[config.mk]
export PLATFORM = ihp-sg13g2
export DESIGN_NAME = reg_writeback
export DESIGN_NICKNAME = d
export VERILOG_FILES = /design/src/rtl/scc_pkg.sv /design/src/rtl/reg_array.sv /design/src/rtl/reg_writeback.sv
export SDC_FILE = /design/constraint.sdc
export NUM_CORES = 1
export LEC_CHECK = 0
export BUFFER_PORTS_ARGS = -buffer_cell sg13g2_buf_2
export CAP_MARGIN = 10
export CORE_UTILIZATION = 61
export DETAILED_ROUTE_END_ITERATION = 10
export PLACE_DENSITY = 0.79
export SYNTH_ARGS = -nofsm -noshare
export SYNTH_HDL_FRONTEND = slang
export SYNTH_SLANG_ARGS = --single-unit
[constraint.sdc]
create_clock -name clk -period 1.62 [get_ports clk]
set_input_delay 0.324 -clock clk [delete_from_list [all_inputs] [get_ports clk]]
set_output_delay 0.324 -clock clk [all_outputs]
set_load 0.05 [all_outputs]
[src/rtl/scc_pkg.sv]
// Shared constants for the single-issue core: datapath width, register-select
// width, CPSR bit positions and the writeback data-mux encoding.
package scc_pkg;

   localparam int DATA_W    = 32;
   localparam int REG_SEL_W = 3;

   // CPSR bit order is N,C,Z,V from MSB to LSB
   localparam int FLAG_N = 3;
   localparam int FLAG_C = 2;
   localparam int FLAG_Z = 1;
   localparam int FLAG_V = 0;

   localparam logic W_SEL_ALU = 1'b0;
   localparam logic W_SEL_ID  = 1'b1;

endpackage

[src/rtl/reg_array.sv]
// General register storage: one synchronous write port, two asynchronous read
// ports, synchronous active-low clear of every entry.
module reg_array #(
   parameter int NUM_REGS = 8,
   parameter int DATA_W   = 32,
   parameter int SEL_W    = $clog2(NUM_REGS)
) (
   input  logic              clk,
   input  logic              rst_n,
   input  logic              we,
   input  logic [SEL_W-1:0]  w_addr,
   input  logic [DATA_W-1:0] w_data,
   input  logic [SEL_W-1:0]  r_addr_0,
   output logic [DATA_W-1:0] r_data_0,
   input  logic [SEL_W-1:0]  r_addr_1,
   output logic [DATA_W-1:0] r_data_1
);

   logic [DATA_W-1:0] mem [NUM_REGS];

   // NOTE: this array is cleared on reset because software relies on every
   // register reading zero after reset; that forces flops rather than RAM.
   always_ff @(posedge clk) begin
      if (!rst_n) begin
         for (int i = 0; i < NUM_REGS; i++) mem[i] <= '0;
      end else if (we) begin
         mem[w_addr] <= w_data;
      end
   end

   assign r_data_0 = mem[r_addr_0];
   assign r_data_1 = mem[r_addr_1];

endmodule

[src/rtl/reg_writeback.sv]
// Writeback stage register with read bypass in front of the general register
// array, plus the CPSR flag register.
module reg_writeback
   import scc_pkg::*;
#(
   parameter int NUM_REGS = 2 ** REG_SEL_W,
   parameter int DATA_W   = scc_pkg::DATA_W,
   parameter int FLAG_W   = 4,
   parameter int SEL_W    = $clog2(NUM_REGS)
) (
   input  logic              clk,
   input  logic              rst_n,
   input  logic [SEL_W-1:0]  r_sel_0,
   input  logic [SEL_W-1:0]  r_sel_1,
   output logic [DATA_W-1:0] r_val_0,
   output logic [DATA_W-1:0] r_val_1,
   input  logic [SEL_W-1:0]  dest_reg,
   input  logic              w_enable,
   input  logic              w_select,
   input  logic [DATA_W-1:0] w_alu,
   input  logic [DATA_W-1:0] w_id,
   input  logic              flags_we,
   input  logic [FLAG_W-1:0] flags_in,
   output logic [FLAG_W-1:0] flags,
   input  logic              stall,
   output logic              wb_valid,
   output logic [SEL_W-1:0]  wb_dest
);

   logic [DATA_W-1:0] wb_data;
   logic [SEL_W-1:0]  sel_0;
   logic [SEL_W-1:0]  sel_1;
   logic [DATA_W-1:0] arr_val_0;
   logic [DATA_W-1:0] arr_val_1;
   logic              commit;

   // Selects wrap modulo NUM_REGS so non-power-of-two sizes never index out of range
   function automatic logic [SEL_W-1:0] wrap_sel(input logic [SEL_W-1:0] sel);
      return SEL_W'(int'(sel) % NUM_REGS);
   endfunction

   assign sel_0  = wrap_sel(r_sel_0);
   assign sel_1  = wrap_sel(r_sel_1);
   assign commit = wb_valid && !stall;

   // NOTE: sequential state uses non-blocking assignments so every flop samples
   // pre-edge values; this is what lets commit and capture share one edge.
   always_ff @(posedge clk) begin
      if (!rst_n) begin
         wb_valid <= 1'b0;
         wb_dest  <= '0;
         wb_data  <= '0;
         flags    <= '0;
      end else begin
         if (flags_we) flags <= flags_in;
         if (!stall) begin
            wb_valid <= w_enable;
            if (w_enable) begin
               wb_dest <= wrap_sel(dest_reg);
               wb_data <= (w_select == W_SEL_ID) ? w_id : w_alu;
            end
         end
      end
   end

   reg_array #(
      .NUM_REGS (NUM_REGS),
      .DATA_W   (DATA_W),
      .SEL_W    (SEL_W)
   ) u_reg_array (
      .clk      (clk),
      .rst_n    (rst_n),
      .we       (commit),
      .w_addr   (wb_dest),
      .w_data   (wb_data),
      .r_addr_0 (sel_0),
      .r_data_0 (arr_val_0),
      .r_addr_1 (sel_1),
      .r_data_1 (arr_val_1)
   );

   // The pending entry is newer than the array, so it wins on a select match
   assign r_val_0 = (wb_valid && wb_dest == sel_0) ? wb_data : arr_val_0;
   assign r_val_1 = (wb_valid && wb_dest == sel_1) ? wb_data : arr_val_1;

endmodule

==> metrics.yaml, run 1 <==
run_status: "complete, but fails checks"
violations: "negative setup slack"
yosysSeqAreaShare: 0.436
worst_slew_pin_slew_ns: 0.290
hpwl_microns: 49400
cts-root-buf: "buf_8"
avgRoutedWirePerCell_microns: 33.7
gp_congestion: 0.557
drive_gt1_frac: 0.184
num-nets-final: 2034
viasPerCell: 6.12
cts_tree: "built"
die_h_microns: 269
cap_violations: 0
initial_core_util: 0.620
finalClockSkew_ns: 0.00955
htree_levels: 3
synth_comb_area_leader: "multiplexers"
min_period_over_period: 1.08
ir_drop_mv: 7.02
setup_slack_ns: -0.125
total_power_mw: 17.5
clk_pin_slew_worst_paths_ns: 0.03
clk_path_buf_depth: 3
r2r_start: "wb_dest[2]"
wl_microns: 65800
synth_xor_area_frac: 0.00262
busiest_layer: "Metal2"
worstSetupPathType: "register to output pin"
netlist_instances: 1354
cts_made_buffers: 46
yosys_warnings: 1
grt_util_metal2: 0.291
power.density_mw_per_mm2: 429
grt_max_degree: 9
critPathArrivalTime_ns: 1.42
rows: 61
synth_compound_area_frac: 0.000273
startpoint: "wb_dest[2]"
synth_mux_area_frac: 0.395
grtUsageTotal: 0.118
grt_pass1_vias: 12900
grt_pass1_wl_microns: 99300
vias: 12000
overflow: 0
slew_violations: 0
die_w_microns: 269
drv_fanout: 0
holdCritStartpoint: "stall"
cts.sinks: 296
rsz0062_at_grt: "yes"
clk_latency_ns: 0.31
setup-violations-final: 64
metal3_usage: 0.191
finalHoldViolations: 0
drc: 0
netlist_area_sq_mm: 0.0333
finalCriticalPeriod_ns: 1.74
yosys.area_share.simple: 0.0871
fin_hold_ws_ns: 0.244
core_sq_mm: 0.0537
avgSynthCellArea_sq_um: 24.6
io_pins: 155
slew-limit-headroom: 0.884
drt-pass1-iter-count: 5
n_tap_cell: 0
area_growth_pct: 22.4
drtAntennaViolNets: 0
drt_iter0_drc: 519
max_freq_ghz: 0.573
hp-class: "primary input to register"
diodes: 0
cp_max_fo: 7
use_metal4: 0.00155
synth_cell_type_count: 20
ys_seq_elements: 296
die_area_sq_mm: 0.0721
worstPathRequired_ns: 1.30
leakagePower_nw: 1170
port_buffers: 154
postCtsHoldBufs: 0
cp-start-kind: "register"
cp-end-kind: "output pin"
antenna_found_initial: 0
-- critical path, cell delays in order, from the launching register on --
cell      delay (ns)
dfrbpq_2        0.20
buf_2           0.09
xnor2_1         0.09
nand4_1         0.15
buf_2           0.14
buf_16          0.09
buf_1           0.07
mux2_2          0.17
buf_8           0.10
-- logic make-up (layout without fill, tap and decap cells) --
group | count (synthesis) | in the layout
flops | 296 | 296
other cells | 1 | 296
compound gates | 1 | 1
mux | 583 | 583
simple gates | 311 | 311
xor+xnor | 6 | 6
buf+inv | 156 | 459
-- final timing paths --
kind,end,slack (ns),depth (start not counted)
setup / recovery,r_val_0[0],-0.12,8
hold / removal,wb_valid,0.24,3
setup reg to reg,u_reg_array.mem[5][8],0.16,6
hold reg to reg,u_reg_array.mem[3][10],0.35,1
-- metrics by stage --
step,TNS (ns),util,setup WS [ns],instances,instance area [sq um]
5_1_grt,-10.04,0.758,-0.222,1952,40700
6_report,-4.68,0.758,-0.125,1952,40700
3_3_place_gp,-2.16,0.693,-0.137,1885,37200
4_1_cts,-5.59,0.755,-0.129,1947,40600
3_5_place_dp,-4.99,0.693,-0.458,1886,37200
2_1_floorplan,0,-,0.110,1649,35400
-- state kept, by name, indices dropped and copies added, names as in the netlist --
signal / count
flags: 4
u_reg_array.mem: 256
wb_data: 32
wb_dest: 3
wb_valid: 1
-- power breakdown --
group | switching (mW) | internal (mW)
Sequential | 0.0498 | 9.98
Clock | 2.17 | 3.98
Combinational | 0.550 | 0.747
-- layout make-up --
cell class                      count  area [sq um]
Tie cell                          296          2150
Multi-Input combinational cell    901         16100
Fill cell                        2038         13000
Sequential cell                   296         14500
Timing Repair Buffer              409          5880
Inverter                            1          5.44
Clock buffer                       49          2030
-- placed cells by master (no fill, tap or decap), drive strengths merged --
master and n:
xnor2 6, buf 458, nand2 1, nand4 2, a21oi 1, and2 295, nor3 6, nand3b 1
nor2b 2, tiehi 296, mux4 128, inv 1, nor4 2, nand2b 2, mux2 455, dfrbpq 296
-- routing by layer --
| metal | vias up | wire (microns) |
|---|---|---|
| Metal2 | 5544 | 34400 |
| Metal4 | 5 | 1630 |
| Metal3 | 242 | 29800 |
| Metal1 | 6162 | - |
| Metal5 | - | 14 |
-- synthesized netlist by cell type --
master,number,area share
nand4_1,2,0.00065
buf_4,13,0.0057
buf_16,24,0.033
buf_1,63,0.014
inv_1,1,0.00016
mux4_1,128,0.15
tiehi,1,0.00022
dfrbpq_1,296,0.44
nor4_2,2,0.0013
nand2_1,1,0.00022
xnor2_1,6,0.0026
nand2b_1,2,0.00055
nor2b_1,2,0.00055
and2_1,295,0.080
buf_2,28,0.0076
nor3_2,6,0.0029
mux2_1,455,0.25
buf_8,27,0.019
nand3b_1,1,0.00038
a21oi_1,1,0.00027
-- repair_timing --
action                                  4_1_cts  5_1_grt
pin swaps                                     2        1
setup buffers                                12        5
resized for setup                           166        8
endpoints found under the setup margin       64       64
Power figures use the tool's default switching activity.
==> inputs of run 2 (changes only) <==
- ABC_AREA: default -> 1
- CORE_UTILIZATION: 61 -> 62
==> run 2 against run 1 <==
The run still ends with negative setup slack unresolved. Register-to-register slack worse by 0.05 ns. Utilization is 1.7 points higher. Fmax is 2.2% lower. Sequential power hardly changed. Clock skew hardly changed. Clock-buffer cell count stayed put. Via count is 76% higher. Design area is 9.0% higher. Largest power group unchanged. Sequential share of layout area is 2.9 points lower. Global-route usage is 4.5 points higher. Worst setup slack worse by 0.040 ns. Synthesized cell count is 110% higher.
==> metrics.yaml, run 2 <==
worst_slew_pin_slew_ns: 0.360  # +0.0699 ns
netlist.area_leader.share: 0.402  # -0.0339
cts-root-buf: "buf_8"
drive_gt1_frac: 0.152  # -0.0320
hp-class: "primary input to register"
worstSetupPathType: "register to output pin"
initial_core_util: 0.630  # +0.0102
yosys_warnings: 1  # unchanged
ys_seq_elements: 296  # unchanged
netlist_instances: 2790  # +110%
dp.cells: 3403  # +80%
power.density_mw_per_mm2: 423  # -1.5%
setup-violations-final: 63  # -1.6%
ir_drop_mv: 19.6  # +180%
max_freq_ghz: 0.560  # -2.2%
holdCritStartpoint: "flags_in[1]"
synthTopCellsByArea: "dfrbpq_1 (40%), nand2_1 (21%), nand3_1 (14%)"
yosysSeqAreaShare: 0.402  # -0.0339
stdcell_count: 3470  # +78%
leakagePower_nw: 1140  # -2.7%
overflow: 0  # unchanged
holdPathEnd: "flags[1]"
synth.largest_area_cell: "dfrbpq_1"
synth_cell_type_count: 22  # +10%
rsz0062_at_grt: "yes"
total_power_mw: 18.8  # +7.4%
min_period_over_period: 1.10  # +0.0247
r2r_start: "wb_dest[0]"
r2r_slack_ns: 0.11  # -0.05 ns
dp_slack_ns: -0.185  # +0.273 ns
finalHoldViolations: 0  # unchanged
netlist_area_sq_mm: 0.0361  # +8.4%
die_h_microns: 276  # +2.9%
finalCriticalPeriod_ns: 1.78  # +0.0399 ns
avgSynthCellArea_sq_um: 12.9  # -47%
setup_slack_ns: -0.165  # -0.0399 ns
die_w_microns: 276  # +2.9%
largest_register_ffs: 256  # unchanged
fin_area_sq_mm: 0.0444  # +9.0%
cts.sinks: 296  # unchanged
drt-pass1-iter-count: 5  # unchanged
slew-limit-headroom: 0.856  # -0.0279
synthFlopType: "dfrbpq_1"
grt_pass1_wl_microns: 145000  # +46%
synth_compound_area_frac: 0.0609  # +0.0606
synth_most_common_cell: "nand2_1"
grtUsageTotal: 0.163  # +0.0445
num-nets-final: 3552  # +75%
wl_microns: 97000  # +47%
gp_congestion: 0.581  # +4.3%
htree_levels: 3  # unchanged
dpl_cell_area_sq_mm: 0.0404  # +8.6%
finalClockSkew_ns: 0.00947  # -0.0000798 ns
antenna_found_initial: 0  # unchanged
grt_pass1_vias: 19900  # +55%
clk_latency_ns: 0.32  # about the same
port_buffers: 154  # unchanged
finalSetupTns_ns: -4.60  # +0.0775 ns
cap_violations: 0  # unchanged
drv_fanout: 0  # unchanged
run_status: "complete, but fails checks"
rows: 63  # +3.3%
top_register: "u_reg_array.mem"
rr_endpoint: "u_reg_array.mem[4][8]"
drtAntennaViolNets: 0  # unchanged
synth_mux_area_frac: 0  # -0.395
r2r_cells: 7  # +1
die_area_sq_mm: 0.0763  # +5.8%
cts_tree: "built"
final_common_cell: "nand2_1"
avgRoutedWirePerCell_microns: 28.0  # -17%
slew_violations: 0  # unchanged
synth_common_cells: "nand2_1 (1028), nand3_1 (544), dfrbpq_1 (296)"
diodes: 0  # unchanged
min_path_cells: 3  # unchanged
vias: 21100  # +76%
violations: "negative setup slack"
fin_hold_ws_ns: 0.171  # -0.0732 ns
area_growth_pct: 23.0
clk_pin_slew_worst_paths_ns: 0.03  # about the same
clk_path_buf_depth: 3  # unchanged
n_tap_cell: 0  # unchanged
drc: 0  # unchanged
critPathArrivalTime_ns: 1.46  # +0.04 ns
io_pins: 155  # unchanged
yosys.area_share.simple: 0.380  # +0.293
postCtsHoldBufs: 0  # unchanged
reg_top3: "u_reg_array.mem: 256 flops, wb_data: 32 flops, flags: 4 flops"
cp-end-kind: "output pin"
worstPathRequired_ns: 1.30  # about the same
cp-start-kind: "register"
viasPerCell: 6.07  # -0.89%
final_core_util: 0.775  # +0.0166
layout_common_cells: "nand2_1 (951), nand3_1 (544), tiehi (296), dfrbpq_1 (292), inv_1 (259)"
cp_max_fo: 8  # +1
core_sq_mm: 0.0573  # +6.7%
synth_comb_area_leader: "simple AND/OR/NAND/NOR gates"
drt_iter0_drc: 1695  # +230%
cts_made_buffers: 46  # unchanged
grt_max_degree: 9  # unchanged
hpwl_microns: 74200  # +50%
synth_xor_area_frac: 0.000805  # -0.00181
run 2: logic make-up (layout without fill, tap and decap cells):
kind of cell | after synthesis | in the layout
other cells | 1 | 296
flops | 296 | 296
buf+inv | 522 | 907
xor+xnor | 2 | 2
simple gates | 1727 | 1727
compound gates | 242 | 242
run 2: area by class of cell:
cell class | count | area [sq um]
Fill cell | 2526 | 12900
Sequential cell | 296 | 14500
Multi-Input combinational cell | 1971 | 16200
Inverter | 276 | 1680
Timing Repair Buffer | 582 | 7770
Tie cell | 296 | 2150
Clock buffer | 49 | 2030
run 2: how the worst max path moves through the flow:
stage / start / end / slack, ns / depth (start not counted)
after global placement: r_sel_1[0] / r_val_1[11] / -0.09 / 11
after CTS: wb_dest[2] / r_val_0[19] / -0.14 / 10
final: wb_dest[2] / r_val_0[19] / -0.16 / 10
after floorplan: wb_dest[1] / r_val_0[18] / 0.08 / 9
after global routing: wb_dest[2] / r_val_0[19] / -0.23 / 10
after detailed placement: r_sel_0[2] / r_val_0[1] / -0.19 / 11
run 2: report_power, final:
group / total, mW / switching, mW / internal [mW]
Clock: 6.25 / 2.26 / 3.98
Sequential: 10.1 / 0.100 / 9.99
Combinational: 2.43 / 1.43 / 1.00
Total: 18.8 / 3.79 / 15.0
run 2: routing by layer:
layer,wire length [microns],part of all wire,global-route usage,vias to the layer above
Metal5,490,0.0050,0.000993,-
Metal4,9020,0.093,0.00803,59
Metal3,44000,0.45,0.266,1351
Metal2,43500,0.45,0.390,9572
Metal1,-,-,-,10100
run 2: what timing repair did:
action                                  in CTS  in global routing
pin swaps                                   41                 31
setup buffers                               20                 12
gates resized for setup                    222                 45
endpoints found under the setup margin      64                108
run 2: worst max-delay path: stages (launching register included):
cell and delay, ns:
dfrbpq_2 0.21, buf_8 0.09, nor2_2 0.06, nor3_2 0.04
buf_2 0.09, nand2_2 0.06, buf_8 0.10, buf_16 0.08
nand3_1 0.20, nand2_2 0.09, buf_8 0.10
==> inputs of run 3 (changes only) <==
==> constraint.sdc (replaced) <==
create_clock -name clk -period 1.62 [get_ports clk]
set_input_delay 0.405 -clock clk [delete_from_list [all_inputs] [get_ports clk]]
set_output_delay 0.405 -clock clk [all_outputs]
set_load 0.05 [all_outputs]
==> run 3 against run 2 <==
Clock power is 0.8% lower. Highest routed layer unchanged. Cell count hardly changed. The flow still finishes with violations (negative setup slack). Register-to-register slack better by 0.06 ns. Non-clock buffer count is 1 higher. Clock skew is 0.00084 ns lower. Fmax is 2.3% lower. Combinational power hardly changed. Critical endpoint is now r_val_1[0]. Utilization is 0.086 points higher.
==> metrics.yaml, run 3 (synthesis gave the netlist of run 2 again) <==
worst_slew_pin_slew_ns: 0.346  # -0.0138 ns
rsz0062_at_grt: "yes"
dp_slack_ns: -0.522  # -0.337 ns
drtAntennaViolNets: 0  # unchanged
r2r_start: "wb_dest[0]"
grt_max_degree: 9  # unchanged
die_h_microns: 276  # unchanged
power.density_mw_per_mm2: 422  # -0.26%
max_stage_delay_ns: 0.21  # about the same
io_pins: 155  # unchanged
drv_fanout: 0  # unchanged
viasPerCell: 5.99  # -1.4%
antenna_found_initial: 0  # unchanged
setup_slack_ns: -0.207  # -0.0426 ns
overflow: 0  # unchanged
clk_pin_slew_worst_paths_ns: 0.03  # about the same
avgRoutedWirePerCell_microns: 27.8  # -0.57%
cp-start-kind: "register"
slew-limit-headroom: 0.862  # +0.00552
die_w_microns: 276  # unchanged
finalCriticalPeriod_ns: 1.83  # +0.0426 ns
max_freq_ghz: 0.547  # -2.3%
drive_gt1_frac: 0.155  # +0.00255
cp-end-kind: "output pin"
r2r_cells: 7  # unchanged
cts_tree: "built"
drt_iter0_drc: 1621  # -4.4%
finalClockSkew_ns: 0.00863  # -0.000838 ns
drc: 0  # unchanged
grtUsageTotal: 0.163  # -0.000337
cts_made_buffers: 46  # unchanged
min_path_cells: 3  # unchanged
cts-root-buf: "buf_8"
leakagePower_nw: 1150  # +0.63%
largest_register_ffs: 256  # unchanged
drt-pass1-iter-count: 5  # unchanged
slew_violations: 0  # unchanged
cap_violations: 0  # unchanged
gp_congestion: 0.570  # -1.9%
n_tap_cell: 0  # unchanged
die_area_sq_mm: 0.0763  # unchanged
run_status: "complete, but fails checks"
layout_common_cells: "nand2_1 (940), nand3_1 (544), tiehi (296), dfrbpq_1 (292), inv_1 (258)"
cts.sinks: 296  # unchanged
wl_microns: 96500  # -0.54%
top_register: "u_reg_array.mem"
final_core_util: 0.776  # +0.000856
grt_pass1_wl_microns: 145000  # about the same
startpoint: "wb_dest[2]"
ir_drop_mv: 8.71  # -56%
setup-violations-final: 64  # +1.6%
rows: 63  # unchanged
worstSetupPathType: "register to output pin"
vias: 20800  # -1.3%
area_growth_pct: 23.2
initial_core_util: 0.630  # unchanged
finalSetupTns_ns: -8.29  # -3.69 ns
hp-class: "primary input to register"
slowest_stage: "dfrbpq_2"
htree_levels: 3  # unchanged
holdCritStartpoint: "flags_in[1]"
fin_hold_ws_ns: 0.258  # +0.0873 ns
violations: "negative setup slack"
finalHoldViolations: 0  # unchanged
path_cells: "buf_1, nor2_1, nor2_1, nand2_2, buf_4, buf_8, buf_1, nand3_1, nand2_2, buf_8"
worstPathRequired_ns: 1.21  # -0.09 ns
clk_path_buf_depth: 3  # unchanged
critPathArrivalTime_ns: 1.42  # -0.04 ns
final_common_cell: "nand2_1"
core_sq_mm: 0.0573  # unchanged
clk_latency_ns: 0.31  # about the same
port_buffers: 154  # unchanged
cp_max_fo: 8  # unchanged
grt_pass1_vias: 20100  # +1.1%
hpwl_microns: 74200  # about the same
num-nets-final: 3553  # +0.028%
diodes: 0  # unchanged
reg_top3: "u_reg_array.mem: 256 flops, wb_data: 32 flops, flags: 4 flops"
min_period_over_period: 1.13  # +0.0263
## run 3: cell count changes in the layout (fill, tap and decap cells not counted), moves of 3 or more
| cell | change |
|---|---|
| buf_16 | -4 |
| buf_2 | -7 |
| buf_4 | +3 |
| buf_8 | +8 |
| nand2_1 | -11 |
| nand2_2 | +11 |
| nor2_1 | +3 |
| nor2_2 | -3 |
## run 3: worst paths after layout
path | to | slack, ns
setup reg to reg | u_reg_array.mem[4][27] | 0.17
setup / recovery | r_val_1[0] | -0.21
hold / removal | flags[1] | 0.26
hold reg to reg | u_reg_array.mem[5][20] | 0.29
## run 3: worst max-delay path, delay by kind of cell (launching register included)
kind                   cells  cell delay, ns
buffers and inverters      5            0.47
AND/OR/NAND/NOR            5            0.43
flip-flops                 1            0.21
## run 3: final cells by class
class,instances,area [sq um]
tie,296,2150
fill,2509,12800
multi-input combinational,1971,16300
clock buffer,49,2030
timing repair buffer,583,7760
inverter,276,1710
sequential,296,14500
## run 3: through the flow
step | instance area [sq um] | instances | total power [mW]
floorplan | 38300 | 3085 | 11.5
global placement | 40200 | 3401 | 12.1
detailed placement | 40200 | 3402 | 12.2
CTS | 44100 | 3464 | 18.6
global route | 44400 | 3471 | 19.1
finish | 44400 | 3471 | 18.7
## run 3: per-layer routing
layer   track usage  vias to the layer above  wire length, microns
Metal2        0.379                     9325                 43300
Metal3        0.273                     1305                 44600
Metal5     0.000451                        -                   504
Metal1            -                    10100                     -
Metal4      0.00955                       57                  8160
## run 3: report_power, final
part / total (mW) / switching, mW / internal (mW)
Combinational: 2.45 / 1.43 / 1.02
Sequential: 10.1 / 0.0942 / 9.99
Clock: 6.20 / 2.22 / 3.98
Total: 18.7 / 3.75 / 15.0
## run 3: repair_timing
action | 4_1_cts | 5_1_grt
pin swaps | 51 | 39
endpoints found under the setup margin | 64 | 90
setup buffers | 14 | 9
gates resized for setup | 247 | 45
hold buffers | 0 | 0
